`src/rtl/rob_tag_allocator.sv`:
```
// rtl/rob_tag_allocator.sv - in-order ROB tag allocator and write-side driver of the bypass register file
// Optional same-cycle complete-to-commit path is enabled by defining ROB_COMPLETE_BYPASS_EN.
module rob_tag_allocator #(
    parameter int NUM_ENTRIES       = 8,
    parameter int LOG_NUM_ENTRIES   = 3,
    parameter int NUM_REGISTERS     = 8,
    parameter int LOG_NUM_REGISTERS = 3
) (
    input  logic                         clk_i,
    input  logic                         rst_ni,
    input  logic                         alloc_valid_i,
    input  logic                         alloc_writes_i,
    input  logic [LOG_NUM_REGISTERS-1:0] alloc_dest_i,
    output logic                         alloc_ready_o,
    output logic [LOG_NUM_ENTRIES-1:0]   alloc_tag_o,
    output logic                         bypass_we_o,
    output logic [LOG_NUM_REGISTERS-1:0] bypass_waddr_o,
    output logic [LOG_NUM_ENTRIES-1:0]   bypass_d_o,
    input  logic                         complete_valid_i,
    input  logic [LOG_NUM_ENTRIES-1:0]   complete_tag_i,
    output logic                         commit_valid_o,
    output logic [LOG_NUM_ENTRIES-1:0]   commit_tag_o,
    output logic [LOG_NUM_REGISTERS-1:0] commit_dest_o,
    output logic                         commit_writes_o,
    input  logic                         commit_ready_i,
    input  logic                         flush_i,
    output logic [LOG_NUM_ENTRIES:0]     count_o,
    output logic                         empty_o,
    output logic                         full_o
);

    localparam logic [LOG_NUM_ENTRIES:0] FULL_COUNT = (LOG_NUM_ENTRIES+1)'(NUM_ENTRIES);

    logic [NUM_ENTRIES-1:0]                         valid_q, valid_d;
    logic [NUM_ENTRIES-1:0]                         done_q, done_d;
    logic [NUM_ENTRIES-1:0]                         writes_q, writes_d;
    logic [NUM_ENTRIES-1:0][LOG_NUM_REGISTERS-1:0]  dest_q, dest_d;
    logic [LOG_NUM_ENTRIES-1:0]                     head_q, head_d;
    logic [LOG_NUM_ENTRIES-1:0]                     tail_q, tail_d;
    logic [LOG_NUM_ENTRIES:0]                       count_q, count_d;

    logic full;
    logic alloc_fire;
    logic commit_valid;
    logic commit_fire;

    assign full       = (count_q == FULL_COUNT);
    assign alloc_fire = alloc_valid_i & ~full & ~flush_i;

`ifdef ROB_COMPLETE_BYPASS_EN
    // A completion aimed at the live head retires it in the same cycle.
    assign commit_valid = valid_q[head_q] &
                          (done_q[head_q] | (complete_valid_i & (complete_tag_i == head_q)));
`else
    assign commit_valid = valid_q[head_q] & done_q[head_q];
`endif

    assign commit_fire = commit_valid & commit_ready_i & ~flush_i;

    assign alloc_ready_o   = ~full;
    assign alloc_tag_o     = tail_q;
    assign bypass_we_o     = alloc_fire & alloc_writes_i;
    assign bypass_waddr_o  = alloc_dest_i;
    assign bypass_d_o      = tail_q;
    assign commit_valid_o  = commit_valid;
    assign commit_tag_o    = head_q;
    assign commit_dest_o   = dest_q[head_q];
    assign commit_writes_o = writes_q[head_q];
    assign count_o         = count_q;
    assign empty_o         = (count_q == '0);
    assign full_o          = full;

    always_comb begin
        valid_d  = valid_q;
        done_d   = done_q;
        writes_d = writes_q;
        dest_d   = dest_q;
        head_d   = head_q;
        tail_d   = tail_q;
        count_d  = count_q;
        if (flush_i) begin
            valid_d = '0;
            done_d  = '0;
            head_d  = '0;
            tail_d  = '0;
            count_d = '0;
        end else begin
            // Uses the registered valid, so a tag being allocated right now cannot be completed.
            if (complete_valid_i && valid_q[complete_tag_i]) begin
                done_d[complete_tag_i] = 1'b1;
            end
            if (alloc_fire) begin
                valid_d[tail_q]  = 1'b1;
                done_d[tail_q]   = 1'b0;
                dest_d[tail_q]   = alloc_dest_i;
                writes_d[tail_q] = alloc_writes_i;
                tail_d           = tail_q + 1'b1;
            end
            if (commit_fire) begin
                valid_d[head_q] = 1'b0;
                done_d[head_q]  = 1'b0;
                head_d          = head_q + 1'b1;
            end
            case ({alloc_fire, commit_fire})
                2'b10:   count_d = count_q + 1'b1;
                2'b01:   count_d = count_q - 1'b1;
                default: count_d = count_q;
            endcase
        end
    end

    always_ff @(posedge clk_i or negedge rst_ni) begin
        if (!rst_ni) begin
            valid_q  <= '0;
            done_q   <= '0;
            writes_q <= '0;
            dest_q   <= '0;
            head_q   <= '0;
            tail_q   <= '0;
            count_q  <= '0;
        end else begin
            valid_q  <= valid_d;
            done_q   <= done_d;
            writes_q <= writes_d;
            dest_q   <= dest_d;
            head_q   <= head_d;
            tail_q   <= tail_d;
            count_q  <= count_d;
        end
    end

    a_count_bounded: assert property (@(posedge clk_i) disable iff (!rst_ni)
        count_q <= FULL_COUNT);

    a_ptr_distance: assert property (@(posedge clk_i) disable iff (!rst_ni)
        (tail_q - head_q) == count_q[LOG_NUM_ENTRIES-1:0]);

    a_dest_in_range: assert property (@(posedge clk_i) disable iff (!rst_ni)
        alloc_valid_i |-> (32'(alloc_dest_i) < NUM_REGISTERS));

endmodule

```
`config.mk`:
```
export PLATFORM = ihp-sg13g2
export DESIGN_NAME = rob_tag_allocator
export DESIGN_NICKNAME = d
export VERILOG_FILES = /design/src/rtl/rob_tag_allocator.sv
export SDC_FILE = /design/constraint.sdc
export NUM_CORES = 1
export LEC_CHECK = 0
export BUFFER_PORTS_ARGS = -buffer_cell sg13g2_buf_2
export CORE_MARGIN = 24
export CORE_UTILIZATION = 55
export DETAILED_ROUTE_END_ITERATION = 12
export MAX_ROUTING_LAYER = Metal4
export PLACE_DENSITY = 0.78
export SYNTH_ARGS = -nofsm -noshare
export SYNTH_HDL_FRONTEND = slang
export SYNTH_SLANG_ARGS = --single-unit
```
`constraint.sdc`:
```
create_clock -name clk_i -period 1.6 [get_ports clk_i]
set_input_delay 0.16 -clock clk_i [delete_from_list [all_inputs] [get_ports clk_i]]
set_output_delay 0.16 -clock clk_i [all_outputs]
set_load 0.02 [all_outputs]
```
==> results of run 1 <==
==> what timing repair did <==
action,4_1_cts,5_1_grt
hold endpoints to repair,1,0
resized for setup,2,5
hold buffers,1,0
setup endpoints to repair,3,4
==> kinds of logic after synthesis <==
group | count (synthesis)
AO/OA/AOI/OAI | 60
XOR/XNOR | 6
buffers and inverters | 31
flip-flops | 58
multiplexers | 44
AND/OR/NAND/NOR | 105
==> per-layer routing <==
metal   part of all wire  GRT usage  vias up  routed length (µm)
Metal3              0.44     0.1113       42                4780
Metal2              0.53     0.1804     1164                5749
Metal5                 0          -        -                   0
Metal1                 -          -     1267                   -
Metal4             0.024          0        0                 254
==> layout make-up <==
type,instances,area share
Timing Repair Buffer,75,0.09766
Inverter,10,0.008725
Sequential cell,58,0.4413
Multi-Input combinational cell,215,0.3864
Clock inverter,6,0.005066
Clock buffer,17,0.06079
==> per-stage QoR <==
step	util	cell area, µm²
2_1_floorplan	-	5563
3_3_place_gp	0.6320	5991
3_5_place_dp	0.6320	5991
4_1_cts	0.6790	6437
5_1_grt	0.6800	6447
6_report	0.6800	6447
==> cell usage after synthesis <==
library cell | count | area share
mux2_1 | 43 | 0.14
and2_1 | 15 | 0.024
a22oi_1 | 12 | 0.023
nand2_1 | 16 | 0.021
mux4_1 | 1 | 0.0068
nor3_2 | 1 | 0.0029
xnor2_1 | 4 | 0.010
buf_2 | 2 | 0.0033
and3_1 | 5 | 0.011
a221oi_1 | 6 | 0.016
buf_8 | 1 | 0.0042
nand3b_1 | 1 | 0.0023
a21oi_1 | 22 | 0.036
nor3_1 | 4 | 0.0065
nor2b_1 | 15 | 0.024
a21oi_2 | 2 | 0.0052
inv_1 | 10 | 0.0098
nor4_1 | 1 | 0.0020
nor4_2 | 2 | 0.0078
nor2_2 | 1 | 0.0020
xor2_1 | 2 | 0.0052
nand3_1 | 10 | 0.016
nor2_1 | 21 | 0.027
nand4_1 | 2 | 0.0039
nor2b_2 | 1 | 0.0023
or2_1 | 2 | 0.0033
buf_1 | 17 | 0.022
o21ai_1 | 13 | 0.021
dfrbpq_1 | 58 | 0.51
nand2b_1 | 7 | 0.011
buf_4 | 1 | 0.0026
or3_1 | 1 | 0.0023
a21o_1 | 5 | 0.011
==> worst min-delay path by stage <==
| stage | endpoint |
|---|---|
| final | dest_q[16] |
| after global routing | dest_q[10] |
| after CTS | dest_q[16] |
| after detailed placement | done_q[3] |
| after global placement | done_q[3] |
| after floorplan | alloc_tag_o[0] |
==> power by group <==
part	internal, mW	total [mW]	switching, mW
Clock	0.763	1.18	0.416
Combinational	0.179	0.355	0.176
Sequential	2.16	2.22	0.0609
==> worst max-delay path: stages, from the launching register on <==
cell and delay [ns]:
dfrbpq_1 0.27, buf_2 0.17, mux2_1 0.17, a221oi_1 0.14, a21o_1 0.11, o21ai_1 0.05
buf_2 0.10
==> registers in the layout, summed over array words and instances (netlist names) <==
signal / flops
count_o: 4
valid_q: 8
done_q: 8
alloc_tag_o: 3
writes_q: 8
dest_q: 24
commit_tag_o: 3
==> cell usage in the layout, fill, tap and decap left out, drive strengths merged, types with 3 or more instances in the layout <==
master and n:
and3 5, nand2b 7, a221oi 6, a22oi 12
nor2b 16, inv 16, and2 15, dfrbpq 58
a21oi 24, nor4 3, mux2 43, xnor2 4
buf 91, nor3 5, a21o 5, o21ai 13
nor2 22, nand2 16, nand3 10
==> summary.md, run 1 <==
| Metric | Value |
|---|---|
| CP startpoint | `commit_tag_o[1]` |
| Post-synthesis compound-gate area fraction | `0.1128` |
| PortBufs | `37` |
| Unrepaired setup endpoints after global routing | `no` |
| Routed len/inst | `about 28 µm` |
| Pwr dens | `a little under 600 nW/µm²` |
| Clock-pin slew on the worst setup and hold paths | `0.03 ns` |
| Final setup vio count | `0` |
| Min-delay src | `alloc_dest_i[1]` |
| Pleak | `between 200 and 250 nW` |
| CP arrival | `approximately 1.3 ns` |
| Worst slew pin tran | `about 0.5 ns` |
| Post-layout min period | `about 1.5 ns` |
| Synthesized area | `about 5600 µm²` |
| Worst Hold Slack | `0.03549 ns` |
| Worst r2r src | `count_o[0]` |
| I/O Pins | `38` |
| Hold Path Cell Cnt | `2` |
| Nets | `between 300 and 400` |
| Final hold violation count | `0` |
| Fin cells | `around 380` |
| Max clock buf depth | `2` |
| Tap Count | `0` |
| FF+latch count, synth | `58` |
| CP Capture Type | `output port` |
| R2R depth | `8` |
| Via count | `around 2500` |
| Post-synthesis cell type count | `33` |
| Core area | `~9500 µm²` |
| Peak supply drop | `approximately 6.2 mV` |
| Clock H-tree levels | `4` |
| Syn Area/Cell | `18.30 µm²` |
| Inserted Clock Buffers | `17` |
| Skew final | `about 0.0069 ns` |
| Die area | `22070 µm²` |
| Worst r2r dst | `writes_q[6]` |
| ANT nets after route | `0` |
| Max-fanout violation count | `1` |
| Setup slack after layout | `~0.098 ns` |
| Largest family of logic cells by synthesized area | `simple AND/OR/NAND/NOR gates` |
| Max Cap Viol | `0` |
| Worst setup SP type | `flip-flop` |
| Yosys warning count | `1` |
| CP Data Required Time | `approximately 1.4 ns` |
| Clk sinks | `between 50 and 60` |
| GRT overflow | `0` |
| CTS root buf | `buf_4` |
| Fmax | `0.6657 GHz` |
| Post-CTS Setup Repair Bufs | `0` |
| Drt total wl | `~11000 µm` |
| Post-synthesis mux area share | `0.1471` |
| Worst hold path type | `input port to flip-flop` |
| Die Height | `148.6 µm` |
| CTS tree | `done` |
| Setup TNS | `0 ns` |
| First-pass GRT wire length | `17130 µm` |
| GPL Wtd Cong | `0.6211` |
| Seq. cell area | `between 2000 and 3000 µm²` |
| Inst Count DP | `between 300 and 400` |
| # DRC | `0` |
| Initial Util | `0.5868` |
| Row Count | `25` |
| Layout cell share with drive strength beyond 1 | `0.1837` |
| DRT Pass-1 Iters | `4` |
| Tcrit/Tclk final | `0.9389` |
| Crit Path Category | `flip-flop to output port` |
| Simple-gate area share of the yosys netlist | `0.1716` |
| Area Growth Syn to Fin | `15.88%` |
| Failing checks | `fanout limit` |
| Total Power | `3.759 mW` |
| R2r setup slk | `roughly 0.19 ns` |
| Xor and xnor area share after synthesis | `0.01566` |
| Clk Latency, worst-skew pair | `0.33 ns` |
| Gr usage total | `0.09852` |
| Max-Slew Margin vs Limit | `0.8012` |
| Critical Path Sink | `commit_dest_o[1]` |
| Area of the multi-input gates | `around 2500 µm²` |
| Slew Viols, Final | `0` |
| Vias in the first global route | `~2600` |
| Max FO, Critical Path | `8` |
| Outcome | `complete, but fails checks` |
| Die span in x | `about 150 µm` |
| Antenna Cells | `0` |
| Place WS | `0.2229 ns` |
| Largest net degree at the start of global routing | `17` |
| Synth Net Count | `317` |
| Fillers | `~450` |
| Post-DP HPWL | `slightly above 8000 µm` |
| Initial DRC Count | `around 220` |
| Via/cell ratio | `6.491` |
| Sequential-to-total area share from yosys stat | `0.5108` |
| Cells after Synth | `a little over 300` |
| Initial antenna violation count | `0` |
No activity file was read; power rests on OpenSTA's default activity.
==> inputs of run 2 (changes only) <==
Settings changed: ABC_AREA set to 1, CTS_CLUSTER_SIZE set to 5.
==> run 2 against run 1 <==
The flow still finishes with violations (fanout limit). Core utilization shrank 0.058 points. Register-to-register slack lost 0.03 ns. Cell count increased by 16%. Critical endpoint is now commit_dest_o[2].
==> summary.md, run 2 <==
| Metric | Value |
|---|---|
| Outcome | `complete, but fails checks` |
| Failing checks | `fanout limit` |
| Fillers | `478 (+5.8%)` |
| GPL Wtd Cong | `0.6128 (-1.3%)` |
| Pwr dens | `590.5 nW/µm² (+1.3%)` |
| Post-layout min period | `1.448 ns (-0.05421 ns)` |
| Largest Register | `dest_q` |
| Place WS | `0.1178 ns (-0.1051 ns)` |
| Top layer in use | `Metal4` |
| Worst setup SP type | `flip-flop` |
| Clock-pin slew on the worst setup and hold paths | `0.03 ns (about the same)` |
| Synth Net Count | `372 (+17%)` |
| Metal4 WL | `501 µm (+97%)` |
| Max-Slew Margin vs Limit | `0.8768 (+0.07553)` |
| FF+latch count, synth | `58 (unchanged)` |
| Vias in the first global route | `2655 (+3.7%)` |
| Worst path cell trace | `nor2_1, inv_1, nor3_1, a21oi_1, nand4_1, buf_2` |
| Clk sinks | `58 (unchanged)` |
| Worst hold path type | `input port to flip-flop` |
| Pleak | `219.4 nW (-3.9%)` |
| Gr usage total | `0.09902 (+0.0004951)` |
| DP Area | `5817 µm² (-2.9%)` |
| Crit path largest cell delay | `0.27 ns (about the same)` |
| Initial Util | `0.5773 (-0.009513)` |
| Commonest cells after routing, fill and taps aside | `nor2_1, dfrbpq_1, nand2_1, buf_2` |
| CP arrival | `1.29 ns (-0.05 ns)` |
| Inserted Clock Buffers | `17 (unchanged)` |
| Ys flop type | `dfrbpq_1` |
| Main area contributors after synthesis | `dfrbpq_1, nor2_1, a21oi_1, nand2_1, o21ai_1` |
| Row Count | `25 (unchanged)` |
| Buf/Inv on CP | `2 (unchanged)` |
| Hold Path Cell Cnt | `3 (+1)` |
| Post-Layout Inst Area | `6349 µm² (-1.5%)` |
| Max Cap Viol | `0 (unchanged)` |
| Nets | `450 (+15%)` |
| Tcrit/Tclk final | `0.9050 (-0.03388)` |
| WP depth | `6 (unchanged)` |
| GRT overflow | `0 (unchanged)` |
| CTS tree | `done` |
| Setup slack after layout | `0.1521 ns (+0.05421 ns)` |
| Sequential-to-total area share from yosys stat | `0.5268 (+0.01599)` |
| CP Capture Type | `output port` |
| Metal3 wire length | `4511 µm (-5.6%)` |
| Skew final | `0.004000 ns (-0.002942 ns)` |
| R2R depth | `15 (+7)` |
| Clk Latency, worst-skew pair | `0.33 ns (about the same)` |
| Die span in x | `147.0 µm (-1.0%)` |
| Cells after Synth | `359 (+18%)` |
| First-pass GRT wire length | `17210 µm (+0.47%)` |
| Max clock buf depth | `2 (unchanged)` |
| Fmax | `0.6906 GHz (+3.7%)` |
| DRT Metal2 WL | `5841 µm (+1.6%)` |
| Commonest cells in the synthesized netlist | `nor2_1, dfrbpq_1, nand2_1, a21oi_1, inv_1` |
| Syn Area/Cell | `15.03 µm² (-18%)` |
| Max FO, Critical Path | `6 (-2)` |
| Largest net degree at the start of global routing | `17 (unchanged)` |
| Post-synthesis cell type count | `27 (-18%)` |
| Inst Count DP | `410 (+15%)` |
| Die Height | `147.0 µm (-1.0%)` |
| Initial antenna violation count | `0 (unchanged)` |
| I/O Pins | `38 (unchanged)` |
| Final setup vio count | `0 (unchanged)` |
| Routed len/inst | `24.61 µm (-13%)` |
| Layout cell share with drive strength beyond 1 | `0.2109 (+0.02716)` |
| Post-DP HPWL | `8458 µm (+4.1%)` |
| Setup TNS | `0 ns (unchanged)` |
| CTS root buf | `buf_4` |
| Tap Count | `0 (unchanged)` |
| PortBufs | `37 (unchanged)` |
| Yosys warning count | `1 (unchanged)` |
| Fin cells | `441 (+16%)` |
| Clock H-tree levels | `4 (unchanged)` |
| Core area | `9344 µm² (-1.4%)` |
| Largest area contributor in the netlist | `dfrbpq_1` |
| Top-count cell post-synth | `nor2_1` |
| Antenna Cells | `0 (unchanged)` |
| Total Power | `3.749 mW (-0.25%)` |
| Commonest non-fill, non-tap cell in the layout | `nor2_1` |
| DRT Pass-1 Iters | `4 (unchanged)` |
| Die area | `21620 µm² (-2.1%)` |
| Worst slew pin tran | `0.3090 ns (-0.1894 ns)` |
| Max-fanout violation count | `1 (unchanged)` |
| Synthesized area | `5394 µm² (-3.0%)` |
| Slowest cell on crit path | `nor2_1` |
| Largest register FFs | `24 (unchanged)` |
| Yosys top cell area share | `0.5268 (+0.01599)` |
| Peak supply drop | `5.604 mV (-9.5%)` |
| Crit Path Category | `flip-flop to output port` |
| Slew Viols, Final | `0 (unchanged)` |
| Area Growth Syn to Fin | `17.69%` |
| Via count | `2762 (+12%)` |
| CP Data Required Time | `1.44 ns (about the same)` |
| # DRC | `0 (unchanged)` |
| Delay-heaviest family, CP | `simple AND/OR/NAND/NOR gates` |
| Drt total wl | `10850 µm (+0.66%)` |
| ANT nets after route | `0 (unchanged)` |
| Final hold violation count | `0 (unchanged)` |
| Initial DRC Count | `150 (-33%)` |
| Via/cell ratio | `6.263 (-3.5%)` |
[run 2: cell count changes in the layout (fill, tap and decap cells not counted), moves of 6 or more]
cell	previous run	this run
mux2_1	43	1
nor2_1	20	57
nand2_1	16	43
inv_1	15	39
a21oi_1	22	39
and2_1	15	0
nor2b_1	15	2
nor3_1	4	15
buf_1	32	23
o21ai_1	13	22
nor2_2	2	8
[run 2: worst paths after layout]
path	start	to	slack, ns
min	alloc_dest_i[2]	dest_q[5]	0.02
max reg2reg	count_o[2]	writes_q[1]	0.16
min reg2reg	done_q[1]	done_q[1]	0.29
min in group asynchronous	rst_ni	dest_q[14]	0.05
max	commit_tag_o[2]	commit_dest_o[2]	0.15
max in group asynchronous	rst_ni	count_o[3]	0.99
[run 2: cells by family after synthesis]
kind of cell	Yosys count	share of synthesized area
flops	58	0.5268
xor+xnor	1	0.002691
buf+inv	51	0.06190
mux	1	0.003364
compound gates	79	0.1402
simple gates	169	0.2651
[run 2: area by class of cell]
cell class / count / area (µm²) / share of cell area
clock inverter: 6 / 32.66 / 0.005144
timing repair buffer: 70 / 616.9 / 0.09717
sequential: 58 / 2847 / 0.4484
clock buffer: 17 / 391.9 / 0.06173
inverter: 40 / 234.1 / 0.03687
multi-input combinational: 250 / 2226 / 0.3507
[run 2: routing by layer]
| layer | vias to the layer above | track usage |
|---|---|---|
| Metal5 | - | - |
| Metal4 | 0 | 0.001693 |
| Metal3 | 100 | 0.1057 |
| Metal2 | 1257 | 0.1877 |
| Metal1 | 1405 | - |
[run 2: metrics by stage]
step,util,hold slack (ns)
after global routing,0.6794,0.001176
after global placement,0.6225,0.2770
after floorplan,-,0.2570
after CTS,0.6697,0.006457
after detailed placement,0.6225,0.2837
final,0.6794,0.01577
[run 2: what timing repair did]
item | CTS | global route
hold endpoints to repair | 1 | 0
setup endpoints to repair | 0 | 26
hold buffers | 1 | 0
setup buffers | 0 | 7
resized for setup | 0 | 13
[run 2: where the power goes]
part / total [mW] / internal, mW / switching [mW]
logic: 0.314 / 0.125 / 0.189
clock network: 1.18 / 0.763 / 0.417
registers: 2.25 / 2.19 / 0.0651
total: 3.75 / 3.08 / 0.671
[run 2: worst min-delay path, delay by kind of cell]
| kind | cells | cell delay, ns |
|---|---|---|
| and+or+nand+nor | 1 | 0.04 |
| AOI/OAI and AO/OA | 1 | 0.04 |
| buffers and inverters | 1 | 0.07 |
==> inputs of run 3 (changes only) <==
Settings changed: CORE_MARGIN 24 to not set.
==> run 3 against run 2 <==
Sequential share of layout area shrank 0.13 points. Core utilization up 0.49 points. The run still ends with fanout limit unresolved. Global-route usage is 2.3 points higher. Die area is 17% lower. Clock power about the same.
==> summary.md, run 3 (synthesis results as in run 2) <==
| Metric | Value |
|---|---|
| Die Height | `134.0 µm (-8.8%)` |
| WHS Endpoint | `dest_q[4]` |
| Worst setup SP type | `flip-flop` |
| CP Data Required Time | `1.44 ns (about the same)` |
| Final hold violation count | `0 (unchanged)` |
| Worst hold path type | `input port to flip-flop` |
| Post-layout min period | `1.527 ns (+0.07949 ns)` |
| Worst r2r dst | `dest_q[19]` |
| Largest register FFs | `24 (unchanged)` |
| Failing checks | `fanout limit` |
| CP arrival | `1.37 ns (+0.08 ns)` |
| Worst Hold Slack | `0.01530 ns (-0.0004680 ns)` |
| Metal4 WL | `695 µm (+39%)` |
| CP Capture Type | `output port` |
| Via/cell ratio | `6.238 (-0.40%)` |
| Largest Register | `dest_q` |
| Clock power frac | `0.317 (+0.002)` |
| Worst r2r src | `count_o[2]` |
| PortBufs | `37 (unchanged)` |
| Fmax | `0.6547 GHz (-5.2%)` |
| Max FO, Critical Path | `6 (unchanged)` |
| Via count | `2751 (-0.40%)` |
| Slew Viols, Final | `0 (unchanged)` |
| Reg power frac | `0.599 (-0.002)` |
| Pleak | `220.5 nW (+0.47%)` |
| Metal3 wire length | `4541 µm (+0.67%)` |
| Initial antenna violation count | `0 (unchanged)` |
| Clk sinks | `58 (unchanged)` |
| Post-DP HPWL | `8302 µm (-1.8%)` |
| Layout cell share with drive strength beyond 1 | `0.2154 (+0.004535)` |
| DRT Pass-1 Iters | `4 (unchanged)` |
| Clk Latency, worst-skew pair | `0.33 ns (about the same)` |
| Drt total wl | `10900 µm (+0.45%)` |
| Setup TNS | `0 ns (unchanged)` |
| # DRC | `0 (unchanged)` |
| R2r setup slk | `0.14 ns (-0.02 ns)` |
| Comb power frac | `0.084 (about the same)` |
| Clock H-tree levels | `4 (unchanged)` |
| Vias in the first global route | `2734 (+3.0%)` |
| Psw | `682.1 µW (+1.6%)` |
| Outcome | `complete, but fails checks` |
| Max Cap Viol | `0 (unchanged)` |
| Worst slew pin tran | `0.2356 ns (-0.07340 ns)` |
| Initial Util | `0.5801 (+0.002816)` |
| Min-delay src | `alloc_dest_i[1]` |
| Final setup vio count | `0 (unchanged)` |
| Inserted Clock Buffers | `17 (unchanged)` |
| Skew final | `0.005586 ns (+0.001586 ns)` |
| First-pass GRT wire length | `17280 µm (+0.42%)` |
| Tcrit/Tclk final | `0.9547 (+0.04968)` |
| Largest net degree at the start of global routing | `17 (unchanged)` |
| Antenna Cells | `0 (unchanged)` |
| Hold Path Cell Cnt | `3 (unchanged)` |
| I/O Pins | `38 (unchanged)` |
| Peak supply drop | `3.701 mV (-34%)` |
| CTS root buf | `buf_4` |
| Gr usage total | `0.1217 (+0.02265)` |
| Routed len/inst | `24.72 µm (+0.45%)` |
| Fillers | `454 (-5.0%)` |
| Initial DRC Count | `147 (-2.0%)` |
| Pint | `3.077 mW (about the same)` |
| Area Growth Syn to Fin | `17.96%` |
| Max-fanout violation count | `1 (unchanged)` |
| Tap Count | `0 (unchanged)` |
| Die area | `17970 µm² (-17%)` |
| Max-Slew Margin vs Limit | `0.9060 (+0.02927)` |
| Switching share of power | `0.1814 (+0.002342)` |
| Core area | `9299 µm² (-0.49%)` |
| Nets | `450 (unchanged)` |
| Die span in x | `134.0 µm (-8.8%)` |
| R2R depth | `13 (-2)` |
| Commonest cells after routing, fill and taps aside | `nor2_1, dfrbpq_1, buf_2, nand2_1, a21oi_1` |
| Clock-pin slew on the worst setup and hold paths | `0.03 ns (about the same)` |
| Top layer in use | `Metal4` |
| Pwr dens | `590.8 nW/µm² (about the same)` |
| GPL Wtd Cong | `0.5843 (-4.7%)` |
| Row Count | `25 (unchanged)` |
| Crit Path Category | `flip-flop to output port` |
| ANT nets after route | `0 (unchanged)` |
| GRT overflow | `0 (unchanged)` |
| CTS tree | `done` |
| DRT Metal2 WL | `5665 µm (-3.0%)` |
| Max clock buf depth | `2 (unchanged)` |
run 3: cell count changes in the layout (fill, tap and decap cells not counted):
cell / change
buf_2: +1
dfrbpq_1: +1
buf_4: -1
inv_1: -1
inv_2: +1
buf_1: -1
nor2_2: +1
buf_8: +1
nor2_1: -1
dfrbpq_2: -1
run 3: worst max-delay path by stage:
| stage | to | cells past startpoint | startpoint |
|---|---|---|---|
| after floorplan | count_o[1] | 11 | count_o[0] |
| after global placement | dest_q[5] | 15 | count_o[0] |
| after detailed placement | dest_q[17] | 15 | count_o[0] |
| after CTS | commit_dest_o[2] | 6 | commit_tag_o[0] |
| after global routing | commit_dest_o[2] | 8 | commit_tag_o[1] |
| final | commit_dest_o[2] | 7 | commit_tag_o[0] |
run 3: metrics by stage:
step | instances | setup slack (ns) | power (mW) | instance area, µm² | utilization
4_1_cts | 436 | 0.005899 | 3.770 | 6269 | 0.6741
3_5_place_dp | 413 | 0.1124 | 2.579 | 5842 | 0.6283
5_1_grt | 441 | -0.006348 | 3.893 | 6363 | 0.6843
6_report | 441 | 0.07256 | 3.759 | 6363 | 0.6843
3_3_place_gp | 413 | 0.1231 | 2.564 | 5842 | 0.6283
2_1_floorplan | 359 | 0.06838 | 2.446 | 5394 | -
run 3: power by group through the flow:
stage / registers [mW] / clock network, mW / logic, mW
after floorplan: 2.26 / 0 / 0.187
after global placement: 2.27 / 0 / 0.299
after detailed placement: 2.27 / 0 / 0.311
after CTS: 2.25 / 1.20 / 0.315
after global routing: 2.26 / 1.27 / 0.356
final: 2.25 / 1.19 / 0.315
run 3: per-layer routing:
layer | GRT usage | up-vias
Metal4 | 0.004448 | 0
Metal2 | 0.2271 | 1258
Metal3 | 0.1307 | 88
Metal5 | - | -
Metal1 | - | 1405
run 3: area by class of cell:
| type | count | area (µm²) | share of cell area |
|---|---|---|---|
| flip-flops and latches | 58 | 2845 | 0.4471 |
| multi-input cells | 250 | 2230 | 0.3504 |
| repair buffers | 70 | 627.8 | 0.09866 |
| clock buffers | 17 | 391.9 | 0.06159 |
| inverters | 40 | 235.9 | 0.03707 |
| clock inverters | 6 | 32.66 | 0.005133 |
run 3: worst max-delay path, cell delays in order, from the launching register on:
cell      delay (ns)
dfrbpq_1        0.24
nand2_2         0.06
buf_1           0.15
inv_2           0.08
a22oi_1         0.11
nand2b_1        0.10
nand4_1         0.16
buf_2           0.14
run 3: timing repair:
| action | in CTS | in global routing |
|---|---|---|
| pin swaps | 0 | 3 |
| endpoints found under the setup margin | 1 | 21 |
| resized for setup | 1 | 16 |
| setup buffers | 0 | 4 |
| hold buffers | 0 | 1 |
| endpoints found under the hold margin | 0 | 1 |
